==> config.mk <==
export PLATFORM = asap7
export DESIGN_NAME = handshake_fork
export DESIGN_NICKNAME = d
export VERILOG_FILES = /design/src/rtl/handshake_fork_pkg.sv /design/src/rtl/handshake_fork.sv
export SDC_FILE = /design/constraint.sdc
export NUM_CORES = 1
export LEC_CHECK = 0
export ABC_AREA = 1
export BUFFER_PORTS_ARGS = -buffer_cell BUFx2_ASAP7_75t_R
export CORE_MARGIN = 0.75
export CORE_UTILIZATION = 48
export CORNER = BC
export CTS_BUF_LIST = BUFx4_ASAP7_75t_R BUFx8_ASAP7_75t_R
export DETAILED_ROUTE_END_ITERATION = 8
export MAX_ROUTING_LAYER = M5
export PLACE_DENSITY = 0.87
export SLEW_MARGIN = 15
export SYNTH_ARGS = -nofsm -noshare
export SYNTH_HDL_FRONTEND = slang
export SYNTH_SLANG_ARGS = --single-unit
export TNS_END_PERCENT = 1
==> constraint.sdc <==
# times in ps, capacitances in fF
create_clock -name clk_i -period 180 [get_ports clk_i]
set_input_delay 36 -clock clk_i [delete_from_list [all_inputs] [get_ports clk_i]]
set_output_delay 36 -clock clk_i [all_outputs]
set_load 2 [all_outputs]
==> src/rtl/handshake_fork_pkg.sv <==
// Shared defaults for the one-to-many valid/ready fork.
package handshake_fork_pkg;

    localparam int unsigned DEFAULT_NUM_ELEM   = 4;
    localparam int unsigned DEFAULT_ELEM_WIDTH = 8;

endpackage

==> src/rtl/handshake_fork.sv <==
// Broadcasts one valid/ready stream to NUM_ELEM independently stalling consumers.
// Define HANDSHAKE_FORK_READY_PASSTHRU_EN to allow reload in the last-accept cycle.
module handshake_fork
    import handshake_fork_pkg::*;
#(
    parameter int unsigned NUM_ELEM   = DEFAULT_NUM_ELEM,
    parameter int unsigned ELEM_WIDTH = DEFAULT_ELEM_WIDTH
) (
    input  logic                  clk_i,
    input  logic                  arst_i,
    input  logic [ELEM_WIDTH-1:0] data_i,
    input  logic                  data_valid_i,
    output logic                  data_ready_o,
    output logic [ELEM_WIDTH-1:0] data_o [NUM_ELEM],
    output logic [NUM_ELEM-1:0]   data_valid_o,
    input  logic [NUM_ELEM-1:0]   data_ready_i
);

    logic [ELEM_WIDTH-1:0] buf_q;
    logic [NUM_ELEM-1:0]   pending_q;
    logic [NUM_ELEM-1:0]   pending_d;
    logic [NUM_ELEM-1:0]   out_fire_c;
    logic                  in_fire_c;
    // Registered EMPTY flag; held low in reset so ready is low while arst_i is high.
    logic                  empty_q;

    assign out_fire_c = pending_q & data_ready_i;

`ifdef HANDSHAKE_FORK_READY_PASSTHRU_EN
    logic last_accept_c;

    assign last_accept_c = (|pending_q) & ~(|(pending_q & ~data_ready_i));
    assign data_ready_o  = empty_q | last_accept_c;
`else
    assign data_ready_o  = empty_q;
`endif

    assign in_fire_c = data_valid_i & data_ready_o;

    // A new word owes delivery to every lane, overriding any same-cycle accepts.
    always_comb begin
        pending_d = pending_q & ~out_fire_c;
        if (in_fire_c) begin
            pending_d = '1;
        end
    end

    always_ff @(posedge clk_i or posedge arst_i) begin
        if (arst_i) begin
            pending_q <= '0;
            buf_q     <= '0;
            empty_q   <= 1'b0;
        end else begin
            pending_q <= pending_d;
            empty_q   <= ~(|pending_d);
            if (in_fire_c) begin
                buf_q <= data_i;
            end
        end
    end

    for (genvar i = 0; i < int'(NUM_ELEM); i++) begin : g_lane
        assign data_o[i]       = buf_q;
        assign data_valid_o[i] = pending_q[i];
    end

endmodule

==> asap7_excerpts/config.mk <==
# Excerpt of asap7/config.mk
# The design's config.mk overrides what is set with ?=.
export DONT_USE_CELLS          = *x1p*_ASAP7* *xp*_ASAP7*
export DONT_USE_CELLS          += SDF* ICG*
export PLACE_DENSITY ?= 0.60
export MIN_ROUTING_LAYER       ?= M2
export MIN_CLK_ROUTING_LAYER   ?= M4
export MAX_ROUTING_LAYER       ?= M7
==> asap7_excerpts/tech.lef <==
# Excerpt of asap7/lef/asap7_tech_1x_201209.lef
LAYER M1
  TYPE ROUTING ;
  DIRECTION VERTICAL ;
  PITCH 0.036 ;
  WIDTH 0.018 ;
END M1
LAYER M2
  TYPE ROUTING ;
  DIRECTION HORIZONTAL ;
  WIDTH 0.018 ;
  PITCH 0.045 0.036 ;
END M2
LAYER M3
  TYPE ROUTING ;
  DIRECTION VERTICAL ;
  PITCH 0.036 ;
  WIDTH 0.018 ;
END M3
LAYER M4
  TYPE ROUTING ;
  DIRECTION HORIZONTAL ;
  PITCH 0.048 ;
  WIDTH 0.024 ;
END M4
LAYER M5
  TYPE ROUTING ;
  DIRECTION VERTICAL ;
  PITCH 0.048 ;
  WIDTH 0.024 ;
END M5
LAYER M6
  TYPE ROUTING ;
  DIRECTION HORIZONTAL ;
  PITCH 0.064 ;
  WIDTH 0.032 ;
END M6
LAYER M7
  TYPE ROUTING ;
  DIRECTION VERTICAL ;
  PITCH 0.064 ;
  WIDTH 0.032 ;
  TYPE ROUTING ;
  DIRECTION VERTICAL ;
END M7
# Excerpt of asap7/lef/asap7sc7p5t_28_R_1x_220121a.lef
SITE asap7sc7p5t
  CLASS CORE ;
  SIZE 0.054 BY 0.270 ;
END asap7sc7p5t
==> asap7_excerpts/setRC.tcl <==
# Excerpt of asap7/setRC.tcl
# kohm/um and fF/um, for estimates until the routed wires are extracted.
set_layer_rc -layer M2 -resistance 4.62311E-02 -capacitance 1.84542E-01
set_layer_rc -layer M3 -resistance 3.63251E-02 -capacitance 1.53955E-01
set_layer_rc -layer M4 -resistance 2.03083E-02 -capacitance 1.89434E-01
set_layer_rc -layer M5 -resistance 1.93005E-02 -capacitance 1.71593E-01
set_layer_rc -layer M6 -resistance 1.18619E-02 -capacitance 1.76146E-01
set_layer_rc -layer M7 -resistance 1.25311E-02 -capacitance 1.47030E-01
set_wire_rc -signal -resistance 3.23151E-02 -capacitance 1.73323E-01
set_wire_rc -clock -resistance 5.13971E-02 -capacitance 1.44549E-01
==> asap7_excerpts/cells.lib <==
/* Parts of the Liberty data used for synthesis and timing (excerpt, values as in the source). It
   holds, for a selection of cell families, the type with the most total area after synthesis of run
   1. It also covers part of the worst setup path after synthesis of run 1. Some of that path's arcs
   have their delay table, in full. All files have the units and conditions of the first. Other
   cells, attributes and tables are omitted. */
/* asap7/lib/NLDM/asap7sc7p5t_AO_RVT_FF_nldm_211120.lib.gz */
library (asap7sc7p5t_AO_RVT_FF_nldm_211120) {
  delay_model : table_lookup;
  capacitive_load_unit (1,ff);
  leakage_power_unit : "1pW";
  time_unit : "1ps";
  voltage_unit : "1V";
  input_threshold_pct_fall : 50;
  input_threshold_pct_rise : 50;
  nom_temperature : 0;
  nom_voltage : 0.77;
  output_threshold_pct_fall : 50;
  output_threshold_pct_rise : 50;
  slew_lower_threshold_pct_fall : 10;
  slew_lower_threshold_pct_rise : 10;
  slew_upper_threshold_pct_fall : 90;
  slew_upper_threshold_pct_rise : 90;
  operating_conditions (PVT_0P77V_0C) {
    process : 1;
    temperature : 0;
    voltage : 0.77;
  }
  cell (AOI21x1_ASAP7_75t_R) {
    area : 0.11664;
    leakage_power () {
      value : 80.7926;
    }
    pin (Y) {
      direction : output;
      function : "(!A1 * !B) + (!A2 * !B)";
      max_capacitance : 23.04;
    }
    pin (A1) {
      direction : input;
      capacitance : 1.23979;
      rise_capacitance : 1.22328;
      fall_capacitance : 1.23979;
    }
    pin (A2) {
      direction : input;
      capacitance : 1.08977;
      rise_capacitance : 1.08884;
      fall_capacitance : 1.08977;
    }
    pin (B) {
      direction : input;
      capacitance : 1.24162;
      rise_capacitance : 1.24162;
      fall_capacitance : 1.23913;
    }
  }
}
/* asap7/lib/NLDM/asap7sc7p5t_INVBUF_RVT_FF_nldm_220122.lib.gz */
library (asap7sc7p5t_INVBUF_RVT_FF_nldm_211120) {
  lu_table_template (delay_template_7x7_x1) {
    variable_1 : input_net_transition;
    variable_2 : total_output_net_capacitance;
  }
  cell (BUFx12f_ASAP7_75t_R) {
    area : 0.26244;
    pin (Y) {
      direction : output;
      function : "A";
      max_capacitance : 368.64;
      timing () {
        related_pin : "A";
        timing_sense : positive_unate;
        timing_type : combinational;
        cell_rise (delay_template_7x7_x1) {
          index_1 ("5, 10, 20, 40, 80, 160, 320");
          index_2 ("5.76, 11.52, 23.04, 46.08, 92.16, 184.32, 368.64");
          values ( \
            "11.7695, 13.6289, 16.8438, 22.693, 33.9706, 56.3319, 100.961", \
            "13.2901, 15.1454, 18.3575, 24.2125, 35.4957, 57.8589, 102.44", \
            "15.7783, 17.655, 20.8807, 26.7487, 38.0435, 60.4112, 105.031", \
            "19.1883, 21.0962, 24.3763, 30.2871, 41.639, 64.019, 108.627", \
            "23.5832, 25.5927, 28.9187, 34.8112, 46.1412, 68.6625, 113.301", \
            "29.0419, 31.2327, 34.75, 40.7354, 52.1633, 74.497, 118.995", \
            "35.1259, 37.5945, 41.4923, 47.8605, 59.261, 81.5759, 126.105" \
          );
        }
      }
    }
    pin (A) {
      direction : input;
      capacitance : 2.60175;
      rise_capacitance : 2.60175;
      fall_capacitance : 2.59691;
    }
  }
  cell (BUFx2_ASAP7_75t_R) {
    area : 0.0729;
    leakage_power () {
      value : 86.9786;
    }
    pin (Y) {
      direction : output;
      function : "A";
      max_capacitance : 92.16;
    }
    pin (A) {
      direction : input;
      capacitance : 0.577042;
      rise_capacitance : 0.577042;
      fall_capacitance : 0.576706;
    }
  }
}
/* asap7/lib/NLDM/asap7sc7p5t_SIMPLE_RVT_FF_nldm_211120.lib.gz */
library (asap7sc7p5t_SIMPLE_RVT_FF_nldm_250407) {
  lu_table_template (delay_template_7x7) {
    variable_1 : input_net_transition;
    variable_2 : total_output_net_capacitance;
  }
  cell (NAND2x2_ASAP7_75t_R) {
    area : 0.1458;
    pin (Y) {
      direction : output;
      function : "(!A) + (!B)";
      max_capacitance : 92.16;
      timing () {
        related_pin : "B";
        timing_sense : negative_unate;
        timing_type : combinational;
        cell_rise (delay_template_7x7) {
          index_1 ("5, 10, 20, 40, 80, 160, 320");
          index_2 ("1.44, 2.88, 5.76, 11.52, 23.04, 46.08, 92.16");
          values ( \
            "6.34255, 8.44249, 12.4331, 20.1678, 35.4578, 65.9191, 126.773", \
            "7.92297, 10.0419, 14.0515, 21.8378, 37.182, 67.673, 128.519", \
            "10.1703, 12.9648, 17.418, 25.23, 40.6147, 71.1516, 132.055", \
            "13.4707, 17.103, 22.9483, 32.1045, 47.5638, 78.1597, 139.102", \
            "18.4065, 23.1983, 30.8732, 42.9056, 61.3501, 92.3147, 153.208", \
            "26.0384, 32.2279, 42.4121, 58.3301, 82.613, 119.963, 181.664", \
            "38.362, 46.5426, 59.8287, 80.7345, 113.105, 162.384, 237.035" \
          );
        }
      }
    }
    pin (A) {
      direction : input;
      capacitance : 2.09909;
      rise_capacitance : 2.09909;
      fall_capacitance : 2.03619;
    }
    pin (B) {
      direction : input;
      capacitance : 2.22176;
      rise_capacitance : 2.21795;
      fall_capacitance : 2.22176;
    }
  }
}
/* asap7/lib/NLDM/asap7sc7p5t_SEQ_RVT_FF_nldm_220123.lib */
library (asap7sc7p5t_SEQ_RVT_FF_nldm_220123) {
  lu_table_template (delay_template_7x7) {
    variable_1 : input_net_transition;
    variable_2 : total_output_net_capacitance;
  }
  cell (DFFASRHQNx1_ASAP7_75t_R) {
    area : 0.37908;
    leakage_power () {
      value : 190.671;
    }
    pin (QN) {
      direction : output;
      function : "IQN";
      max_capacitance : 46.08;
      timing () {
        related_pin : "CLK";
        timing_sense : non_unate;
        timing_type : rising_edge;
        cell_rise (delay_template_7x7) {
          index_1 ("5, 10, 20, 40, 80, 160, 320");
          index_2 ("0.72, 1.44, 2.88, 5.76, 11.52, 23.04, 46.08");
          values ( \
            "36.9439, 40.4758, 46.3054, 55.9834, 72.4464, 103.23, 163.707", \
            "38.459, 42.001, 47.8334, 57.5094, 74.0094, 104.727, 165.441", \
            "41.1668, 44.7092, 50.5411, 60.2201, 76.7139, 107.432, 168.159", \
            "45.1073, 48.6359, 54.4694, 64.1477, 80.6348, 111.372, 172.001", \
            "50.24, 53.786, 59.6159, 69.2883, 85.7843, 116.456, 177.253", \
            "56.9003, 60.432, 66.263, 75.9417, 92.3965, 123.158, 183.723", \
            "64.9872, 68.507, 74.3301, 83.9773, 100.474, 131.281, 191.669" \
          );
        }
      }
    }
    pin (CLK) {
      direction : input;
      capacitance : 0.503152;
      rise_capacitance : 0.503152;
      fall_capacitance : 0.502958;
    }
    pin (D) {
      direction : input;
      capacitance : 0.623429;
      rise_capacitance : 0.623429;
      fall_capacitance : 0.620511;
    }
    pin (RESETN) {
      direction : input;
      capacitance : 0.802909;
      rise_capacitance : 0.802909;
      fall_capacitance : 0.800303;
    }
    pin (SETN) {
      direction : input;
      capacitance : 1.16446;
      rise_capacitance : 1.16211;
      fall_capacitance : 1.16446;
    }
    ff (IQN,IQNN) {
      clear : "!SETN";
      clocked_on : "CLK";
      next_state : "!D";
      preset : "!RESETN";
    }
  }
}
# After elaboration in Yosys (flattened, before gate mapping)
# Index checks and enable logic that the tools add are counted.
[op_classes] reduce_logical=1 bitwise_logic=5 mux=1
[op_table] op="$and 4x4->4" count=2
[op_table] op="$mux 4" count=1
[op_table] op="$not 4->4" count=1
[op_table] op="$reduce_or 4->1" count=1
[op_table] op="$and 1x1->1" count=1
[op_table] op="$not 1->1" count=1
[totals] output_inout_bits=37 in_bits=15 register_bits=13

# Longest topological paths before layout
# Gate-level depths: netlist of run 1.
[depth] depth_word=6 ltp_mapped=5 depth_no_buf=4

# Worst setup path after synthesis of run 1
# No wires, ideal clock.
[synth_timing] path_type="reg2reg" from="register empty_q (netlist: data_ready_o)" to="register buf_q[3]" slack_ps=51.6 setup_time_ps=15.0 t_required_ps=165.0 synth_period_minus_slack_ps=128.4 t_arrival_ps=113.4 stages_incl_launch_ff=6 cell_sequence="DFFASRHQNx1 INVx4 NAND2x2 BUFx12f NOR2x2 AOI21x1"
[synth_via] elab_chain_len=1
[synth_rtl] element="start, declared" line="handshake_fork.sv:25" text="logic empty_q;"
[synth_rtl] element="start signal, assigned" line="handshake_fork.sv:55" text="empty_q <= ~(|pending_d);"
[synth_rtl] element="$and 1x1->1" line="handshake_fork.sv:38" text="assign in_fire_c = data_valid_i & data_ready_o;"
[synth_rtl] element="end signal, assigned" line="handshake_fork.sv:57" text="buf_q <= data_i;"
[synth_rtl] element="end, declared" line="handshake_fork.sv:19" text="logic [ELEM_WIDTH-1:0] buf_q;"
# Every way passes these cells.
# A chain may end at the register's enable or synchronous reset.

# Worst setup path after layout of run 1
[layout_timing] from="register buf_q[5]" to="output port data_o[5] (netlist name)"
[layout_rtl] element="end, declared" line="handshake_fork.sv:14" text="output logic [ELEM_WIDTH-1:0] data_o [NUM_ELEM],"
# No word-level cell between the ends.

# Cells and area after synthesis of run 1, for the excerpt's cell types
[synth_cell_usage] lib_cell="DFFASRHQNx1" count=13 area_um2=4.928
[synth_cell_usage] lib_cell="BUFx2" count=24 area_um2=1.750
[synth_cell_usage] lib_cell="AOI21x1" count=8 area_um2=0.933
[synth_cell_usage] lib_cell="BUFx12f" count=1 area_um2=0.262
[synth_cell_usage] lib_cell="NAND2x2" count=1 area_um2=0.146
[synth_cell_usage] lib_cell="types not in the excerpt (9)" count=33 area_um2=2.420
[synth_cell_usage] lib_cell="total" count=80 area_um2=10.439

# Cell delays on the worst setup path before layout of run 1
# No wires, ideal clock.
[synth_path_start] path_type="reg2reg" launch_clock_arrival_ps=0.0
[synth_path_arcs] lib_cell="DFFASRHQNx1" pins="CLK->QN" edge_in_out="rise->rise" in_slew_ps=0.0 fanout=1 output_load_fF=2.59 cell_delay_ps=43.6
[synth_path_arcs] lib_cell="INVx4" pins="A->Y" edge_in_out="rise->fall" in_slew_ps=25.6 fanout=4 output_load_fF=5.44 cell_delay_ps=10.4
[synth_path_arcs] lib_cell="NAND2x2" pins="B->Y" edge_in_out="fall->rise" in_slew_ps=12.7 fanout=9 output_load_fF=11.71 cell_delay_ps=23.0
[synth_path_arcs] lib_cell="BUFx12f" pins="A->Y" edge_in_out="rise->rise" in_slew_ps=40.2 fanout=10 output_load_fF=12.02 cell_delay_ps=21.3
[synth_path_arcs] lib_cell="NOR2x2" pins="B->Y" edge_in_out="rise->fall" in_slew_ps=11.5 fanout=1 output_load_fF=1.24 cell_delay_ps=7.2
[synth_path_arcs] lib_cell="AOI21x1" pins="B->Y" edge_in_out="fall->rise" in_slew_ps=7.0 fanout=1 output_load_fF=0.62 cell_delay_ps=7.9
[synth_path_end] t_arrival_ps=113.4 t_required_ps=165.0 slack_ps=51.6

==> impl_metrics.csv, run 1 <==
group,metric,value,unit
pwr,powerDensity,49500,nW/um2
final_layout,final_common_cell,"BUFx2",
detailed_routing,via_per_inst,4.58,
detailed_routing,first_iter_violations,7,
floorplanning,start_util,0.490,
critical_path,crit_family,"flip-flops",
placement,place.gp.congestion,0.495,
floorplanning,dieArea,38.0,um2
cts,cts.sinks,13,
floorplanning,core-area,21.3,um2
synth,synth_area_leaders,"DFFASRHQNx1 (47%), BUFx2 (17%), AOI21x1 (8.9%), NOR2x1 (8.4%), INVx1 (5.4%)",
floorplanning,rows,17,
timing,max_slew.worst_pin.slew,80.0,ps
floorplanning,io_pins,52,
floorplanning,fp.dieH,6.16,um
timing,fin_tns_setup,0,ps
final_layout,antenna_cells,0,
critical_path,path_class,"reg -> out",
timing,finalSetupViolCount,0,
timing,timing.final.crit_share,0.850,
grt,grt_pass1_wl,274,um
final_layout,finalNetCount,138,
cts,holdBufCountCts,0,
critical_path,path_max_fanout,4,
pwr,leakagePower,6.34,nW
detailed_routing,ant_nets,0,
final_layout,instances_no_fill,156,
timing,skew,1.24,ps
placement,hpwl,154,um
synth,synth-seq-cells,13,
cts,cts_resized,0,
timing,rsz0062_at_grt,"no",
timing,drv_slew,0,
placement,place_ws,40.0,ps
synth,synth_area_per_cell,0.130,um2
critical_path,cp-end-kind,"output pin",
timing,fin_ws,27.0,ps
cts,cts_setup_buffers,0,
final_layout,nFillCells,123,
cts,cts.path.max_buffers,2,
synth,synth_top_area_frac,0.472,
final_layout,final_layout_size_suffix_gt1_frac,0.492,
placement,dpl.cell_count,152,
cts,clk_pin_slew,13,ps
detailed_routing,firstDrtPassIters,2,
timing,layout_min_cycle_time,153,ps
synth,synth_cell_type_count,14,
cts,clk_latency,36,ps
placement,port_buffers,51,
floorplanning,die_x,6.16,um
timing,max_slew_margin,0.750,
detailed_routing,remaining_drc_errors,0,
timing,whs,9.13,ps
grt,grt_pass1_vias,747,
grt,grt_start_max_net_pins,19,
critical_path,cp-start-kind,"flip-flop",
synth,syn_area,10.4,um2
final_layout,stdcell_area,14.1,um2
cts,cts_max_level,1,
pwr,total_power,0.696,mW
critical_path,worst-endpoint-required,144,ps
job,drv_cap,0,
timing,fmax,6.54,GHz
placement,detailed_place.area,13.7,um2
final_layout,area_growth,34.8,%
run_status,status,"finished clean",
pwr,ir_drop,13.9,mV
detailed_routing,route.vias.total,714,
cts,cts_tree,"done",
critical_path,cp.buffers_inverters,2,
timing,hold_viol,0,
synth,synth_top_area_cell,"DFFASRHQNx1",
critical_path,crit_slowest_cell,"DFFASRHQNx1",
synth,synth.yosys.seq_area_share,0.472,
cts,cts-root-buf,"BUFx4",
final_layout,mostFrequentLayoutCells,"BUFx2 (51), INVx1 (13), DFFASRHQNx1 (13), TIEHIx1 (13), NOR2x1 (10)",
synth,yosysWarnings,1,
synth,synthCells,80,
grt,grt_util_all_layers,0.0798,
critical_path,critical-path-max-stage-delay,46,ps
grt,grt_overflow,0,
critical_path,cp_cell_sequence,"INVx1 -> BUFx2",
detailed_routing,wl_per_cell,1.12,um
cts,cts_made_buffers,3,
min_path,hold_class,"in -> reg",
detailed_routing,wl,174,um
critical_path,critPathArrivalTime,117,ps
final_layout,utilization,0.660,
## routing by layer
metal  GRT usage  wire length (um)  share of wire  vias up
M1             -                 -              -      281
M2        0.0934                51           0.29      340
M3         0.119                73           0.42       62
M4        0.0274                22           0.13       31
M5        0.0657                27           0.16        0
M6             -                 0              0        0
M7             -                 0              0        -
## cell usage after synthesis
master / instances
INVx4: 1
NOR2x1: 10
OR2x2: 1
OAI21x1: 1
NOR2x2: 2
NAND2x2: 1
NAND2x1: 2
DFFASRHQNx1: 13
TIEHIx1: 1
BUFx12f: 1
BUFx2: 24
AO21x1: 2
AOI21x1: 8
INVx1: 13
## final cells by class
cell class / count / area, um2 / share of cell area
well taps: 34 / 0.991 / 0.0705
tie cells: 13 / 0.569 / 0.0404
clock buffers: 4 / 0.408 / 0.0290
inverters: 14 / 0.656 / 0.0466
flip-flops and latches: 13 / 4.93 / 0.350
multi-input cells: 27 / 2.80 / 0.199
repair buffers: 51 / 3.72 / 0.264
## registers in the layout (all words and copies together), names as in the netlist
register	flops
data_valid_o	4
buf_q	8
data_ready_o	1
## where the power goes
part / total [mW] / leakage, nW / internal (mW) / switching [mW]
sequential: 0.223 / 1.56 / 0.183 / 0.0399
clock: 0.0870 / 0.304 / 0.0528 / 0.0342
combinational: 0.386 / 4.48 / 0.169 / 0.217
total: 0.696 / 6.34 / 0.405 / 0.291
## kinds of logic after synthesis
logic type	synth area share
compound gates	0.117
buf+inv	0.256
flops	0.472
other cells	0.00419
simple gates	0.151
## final timing paths
kind | start | cells past startpoint | end | slack, ps
worst max-delay path | buf_q[5]$_DFFE_PP0P_ | 2 | data_o[5] | 27
worst min-delay path | data_ready_i[2] | 2 | data_valid_o[2]$_DFF_PP0_ | 9
worst max register to register | data_ready_o$_DFF_PP0_ | 4 | data_ready_o$_DFF_PP0_ | 40
worst min register to register | buf_q[3]$_DFFE_PP0P_ | 1 | buf_q[3]$_DFFE_PP0P_ | 39
max in group asynchronous | arst_i | 2 | data_valid_o[0]$_DFF_PP0_ | 150
min in group asynchronous | arst_i | 2 | buf_q[3]$_DFFE_PP0P_ | 16
(Power assumes the default switching activity.)
==> run 2: changes to the inputs <==
CORE_UTILIZATION = 45   (was 48)
PLACE_DENSITY = 0.83   (was 0.87)
clock period = 150 ps   (was 180 ps; I/O delays follow)
==> run 2 against run 1 <==
Against the previous run: sequential share of layout area down 1.1 points; sequential power up 23%; die area is 5.0% higher; highest routed layer unchanged; worst setup slack worse by 22 ps; cell count up 1.9%; critical path type unchanged; critical path depth did not move; first-iteration DRC count is 14% lower; non-clock buffer count up 3; via count is 0.14% higher; clock skew rose by 0.66 ps.
==> impl_metrics.csv, run 2 (synthesis gave the netlist of run 1 again) <==
group,metric,value,unit
critical_path,crit_cells,2,
detailed_routing,wl_m2,66,um
pwr,leakagePower,6.94,nW
critical_path,ff2ff_setup_slack,20,ps
detailed_routing,ant_nets,0,
cts,cts.path.max_buffers,2,
timing,fin_ws,5.24,ps
pwr,clockPowerShare,0.110,
cts,cts_tree,"done",
critical_path,worst-endpoint-required,120,ps
final_layout,instances_no_fill,159,
pwr,ir_drop,19.8,mV
grt,grt_pass1_vias,792,
placement,place_ws,21.8,ps
job,drv_cap,0,
cts,holdBufCountCts,0,
critical_path,path_max_fanout,4,
pwr,powerDensity,59300,nW/um2
timing,max_slew_margin,0.756,
critical_path,cp-end-kind,"output pin",
placement,place.gp.congestion,0.538,
critical_path,critPathArrivalTime,115,ps
cts,cts-root-buf,"BUFx4",
critical_path,crit_family,"flip-flops",
detailed_routing,route.vias.total,715,
final_layout,finalNetCount,141,
detailed_routing,wl,187,um
final_layout,stdcell_area,14.5,um2
placement,dpl.cell_count,154,
detailed_routing,wl_m4,19,um
detailed_routing,remaining_drc_errors,0,
critical_path,crit_slowest_cell,"DFFASRHQNx1",
final_layout,area_growth,39.0,%
floorplanning,fp.dieH,6.32,um
critical_path,reg2reg_from,"data_ready_o$_DFF_PP0_",
critical_path,reg2reg_to,"buf_q[5]$_DFFE_PP0P_",
critical_path,ff2ff_path_depth,5,
grt,grt_util_all_layers,0.0811,
floorplanning,io_pins,52,
critical_path,cp-start-kind,"flip-flop",
timing,timing.final.crit_share,0.965,
min_path,hold_class,"in -> reg",
timing,whs,3.09,ps
final_layout,antenna_cells,0,
run_status,status,"finished clean",
timing,rsz0062_at_grt,"no",
final_layout,utilization,0.658,
timing,layout_min_cycle_time,145,ps
min_path,hold_path_depth,2,
detailed_routing,wl_per_cell,1.18,um
floorplanning,start_util,0.473,
final_layout,top_register,"buf_q",
pwr,total_power,0.860,mW
floorplanning,die_x,6.32,um
critical_path,critical-path-max-stage-delay,49,ps
cts,clk_pin_slew,14,ps
final_layout,largest_reg_flops,8,
timing,skew,1.90,ps
detailed_routing,first_iter_violations,6,
final_layout,final_layout_size_suffix_gt1_frac,0.560,
timing,finalSetupViolCount,0,
final_layout,nFillCells,121,
cts,cts_made_buffers,3,
timing,fin_tns_setup,0,ps
pwr,p_int,0.493,mW
cts,clk_latency,37,ps
pwr,net-switching-power,0.367,mW
detailed_routing,firstDrtPassIters,2,
critical_path,path_class,"reg -> out",
grt,grt_overflow,0,
floorplanning,dieArea,39.9,um2
min_path,hold_end,"data_valid_o[2]$_DFF_PP0_",
grt,grt_start_max_net_pins,14,
timing,drv_slew,0,
detailed_routing,via_per_inst,4.50,
detailed_routing,wl_m3,86,um
cts,cts.sinks,13,
critical_path,cp_cell_sequence,"INVx2 -> BUFx2",
pwr,p_comb_frac,0.570,
grt,grt_pass1_wl,328,um
placement,port_buffers,51,
placement,hpwl,165,um
timing,max_slew.worst_pin.slew,77.9,ps
timing,fmax,6.91,GHz
critical_path,cp.buffers_inverters,2,
pwr,p_sw_frac,0.427,
timing,hold_viol,0,
floorplanning,rows,17,
min_path,hold_path.startpoint,"data_ready_i[2]",
pwr,pwr-share-seq,0.320,
cts,cts_max_level,1,
final_layout,mostFrequentLayoutCells,"BUFx2 (51), DFFASRHQNx1 (13), TIEHIx1 (13), NOR2x1 (10)",
final_layout,final_common_cell,"BUFx2",
placement,detailed_place.area,14.0,um2
floorplanning,core-area,22.1,um2
run 2: timing repair:
| item | in CTS | in global routing |
|---|---|---|
| gates resized for setup | 0 | 7 |
| endpoints found under the setup margin | 0 | 32 |
| endpoints found under the hold margin | 0 | 0 |
| setup buffers | 0 | 1 |
run 2: power groups by stage:
stage,combinational (mW),clock [mW],sequential [mW]
global route,0.516,0.101,0.280
CTS,0.484,0.0950,0.270
floorplan,0.384,0,0.266
finish,0.490,0.0942,0.275
global placement,0.476,0,0.271
detailed placement,0.484,0,0.273
run 2: worst max-delay path by stage:
stage | start | end
6_report | buf_q[7]$_DFFE_PP0P_ | data_o[23]
3_3_place_gp | data_ready_o$_DFF_PP0_ | buf_q[5]$_DFFE_PP0P_
4_1_cts | buf_q[7]$_DFFE_PP0P_ | data_o[23]
3_5_place_dp | data_ready_o$_DFF_PP0_ | buf_q[5]$_DFFE_PP0P_
2_1_floorplan | data_ready_o$_DFF_PP0_ | buf_q[3]$_DFFE_PP0P_
5_1_grt | buf_q[3]$_DFFE_PP0P_ | data_o[27]
run 2: final cells by class:
class	instances	area, um2	share of cell area
timing repair buffer	54	4.10	0.282
clock buffer	3	0.306	0.0211
clock inverter	1	0.0583	0.00402
inverter	14	0.758	0.0523
tap	34	0.991	0.0683
sequential	13	4.93	0.340
multi-input combinational	27	2.80	0.193
tie	13	0.569	0.0392
run 2: routing by layer:
metal | global-route usage | up-vias | part of all wire
M6 | - | 0 | 0
M3 | 0.115 | 58 | 0.46
M1 | - | 287 | -
M2 | 0.127 | 347 | 0.35
M4 | 0.0281 | 23 | 0.10
M5 | 0.0377 | 0 | 0.075
M7 | - | - | 0
==> run 3: changes to the inputs <==
==> constraint.sdc (replaced) <==
# times in ps, capacitances in fF
create_clock -name clk_i -period 165 [get_ports clk_i]
set_input_delay 33 -clock clk_i [delete_from_list [all_inputs] [get_ports clk_i]]
set_output_delay 33 -clock clk_i [all_outputs]
set_load 1 [all_outputs]
==> run 3 against run 2 <==
Against the previous run: worst setup slack improved by 10 ps; via count rose by 0.84%; design area fell by 3.3%; clock power fell by 8.3%; power fell by 20%.
==> impl_metrics.csv, run 3 (synthesis gave the netlist of run 1 again) <==
group,metric,value,unit
detailed_routing,route.vias.total,721,
placement,port_buffers,51,
critical_path,path_class,"reg -> out",
critical_path,cp-end-kind,"output pin",
floorplanning,start_util,0.473,
final_layout,antenna_cells,0,
cts,cts.path.max_buffers,2,
cts,clk_pin_slew,13,ps
final_layout,area_growth,34.4,%
cts,cts-root-buf,"BUFx4",
critical_path,path_max_fanout,4,
critical_path,crit_slowest_cell,"DFFASRHQNx1",
critical_path,reg2reg_to,"buf_q[1]$_DFFE_PP0P_",
timing,fmax,6.68,GHz
cts,holdBufCountCts,0,
critical_path,critPathArrivalTime,117,ps
detailed_routing,via_per_inst,4.62,
final_layout,mostFrequentLayoutCells,"BUFx2 (51), INVx1 (13), DFFASRHQNx1 (13), TIEHIx1 (13), NOR2x1 (10)",
cts,cts_tree,"done",
cts,cts_resized,0,
final_layout,final_layout_size_suffix_gt1_frac,0.492,
critical_path,cp_cell_sequence,"INVx1 -> BUFx2",
critical_path,cp.buffers_inverters,2,
timing,fin_ws,15.2,ps
timing,layout_min_cycle_time,150,ps
cts,cts.sinks,13,
cts,cts_made_buffers,3,
final_layout,largest_reg_flops,8,
critical_path,crit_family,"flip-flops",
cts,clk_latency,37,ps
min_path,hold_end,"data_valid_o[2]$_DFF_PP0_",
grt,grt_util_all_layers,0.0816,
timing,hold_viol,0,
placement,place.gp.congestion,0.547,
detailed_routing,wl_per_cell,1.19,um
critical_path,ff2ff_path_depth,4,
timing,skew,1.24,ps
critical_path,worst-endpoint-required,132,ps
critical_path,critical-path-max-stage-delay,47,ps
timing,max_slew.worst_pin.slew,81.4,ps
min_path,hold_path_depth,2,
final_layout,finalNetCount,138,
detailed_routing,first_iter_violations,7,
timing,max_slew_margin,0.746,
final_layout,top_register,"buf_q",
timing,timing.final.crit_share,0.908,
detailed_routing,firstDrtPassIters,2,
placement,hpwl,161,um
floorplanning,die_x,6.32,um
min_path,hold_path.startpoint,"data_ready_i[2]",
floorplanning,fp.dieH,6.32,um
timing,fin_tns_setup,0,ps
pwr,leakagePower,6.30,nW
floorplanning,dieArea,39.9,um2
cts,cts_max_level,1,
floorplanning,io_pins,52,
grt,grt_overflow,0,
grt,grt_start_max_net_pins,19,
critical_path,cp-start-kind,"flip-flop",
floorplanning,core-area,22.1,um2
min_path,hold_class,"in -> reg",
timing,drv_slew,0,
run_status,status,"finished clean",
timing,whs,5.11,ps
floorplanning,rows,17,
pwr,ir_drop,14.5,mV
detailed_routing,remaining_drc_errors,0,
pwr,powerDensity,49200,nW/um2
timing,rsz0062_at_grt,"no",
job,drv_cap,0,
cts,cts_setup_buffers,0,
final_layout,final_common_cell,"BUFx2",
detailed_routing,ant_nets,0,
grt,grt_pass1_vias,756,
grt,grt_pass1_wl,319,um
timing,finalSetupViolCount,0,
pwr,total_power,0.690,mW
placement,place_ws,23.0,ps
final_layout,nFillCells,131,
critical_path,reg2reg_from,"data_ready_o$_DFF_PP0_",
detailed_routing,wl,185,um
critical_path,ff2ff_setup_slack,22,ps
-- run 3: cell types whose count changed in the layout (fill, tap and decap cells not counted) --
cell	before	now
BUFx3	1	0
BUFx6f	2	0
INVx1	6	13
INVx2	8	1
-- run 3: layout make-up --
| class | count | area, um2 | area share |
|---|---|---|---|
| clock inverters | 1 | 0.0583 | 0.00416 |
| well taps | 34 | 0.991 | 0.0707 |
| flip-flops and latches | 13 | 4.93 | 0.351 |
| inverters | 14 | 0.656 | 0.0468 |
| multi-input cells | 27 | 2.80 | 0.200 |
| repair buffers | 51 | 3.72 | 0.265 |
| clock buffers | 3 | 0.306 | 0.0218 |
| tie cells | 13 | 0.569 | 0.0405 |
-- run 3: how the worst max path moves through the flow --
stage                                 startpoint                      to  slack [ps]  depth (start not counted)
after floorplan           data_ready_o$_DFF_PP0_    buf_q[3]$_DFFE_PP0P_          38                          5
final                       buf_q[2]$_DFFE_PP0P_              data_o[26]          15                          2
after global routing        buf_q[2]$_DFFE_PP0P_              data_o[26]          10                          2
after CTS                   buf_q[2]$_DFFE_PP0P_              data_o[26]          15                          2
after detailed placement  data_ready_o$_DFF_PP0_  data_ready_o$_DFF_PP0_          23                          4
after global placement    data_ready_o$_DFF_PP0_  data_ready_o$_DFF_PP0_          27                          4
-- run 3: power by group --
part | leakage, nW | switching, mW | internal [mW] | total [mW]
clock network | 0.261 | 0.0410 | 0.0454 | 0.0864
registers | 1.56 | 0.0437 | 0.200 | 0.244
logic | 4.48 | 0.178 | 0.182 | 0.360
-- run 3: per-stage QoR --
step / util / instances / cell area, um2
2_1_floorplan: - / 92 / 11.0
3_3_place_gp: 0.619 / 152 / 13.7
3_5_place_dp: 0.619 / 152 / 13.7
4_1_cts: 0.636 / 156 / 14.0
5_1_grt: 0.636 / 156 / 14.0
6_report: 0.636 / 156 / 14.0
-- run 3: metal layers --
metal | vias up | part of all wire | routed length, um | global-route usage
M1 | 281 | - | - | -
M2 | 351 | 0.33 | 61 | 0.116
M3 | 63 | 0.45 | 84 | 0.113
M4 | 26 | 0.12 | 23 | 0.0395
M5 | 0 | 0.086 | 16 | 0.0441
M6 | 0 | 0 | 0 | -
M7 | - | 0 | 0 | -
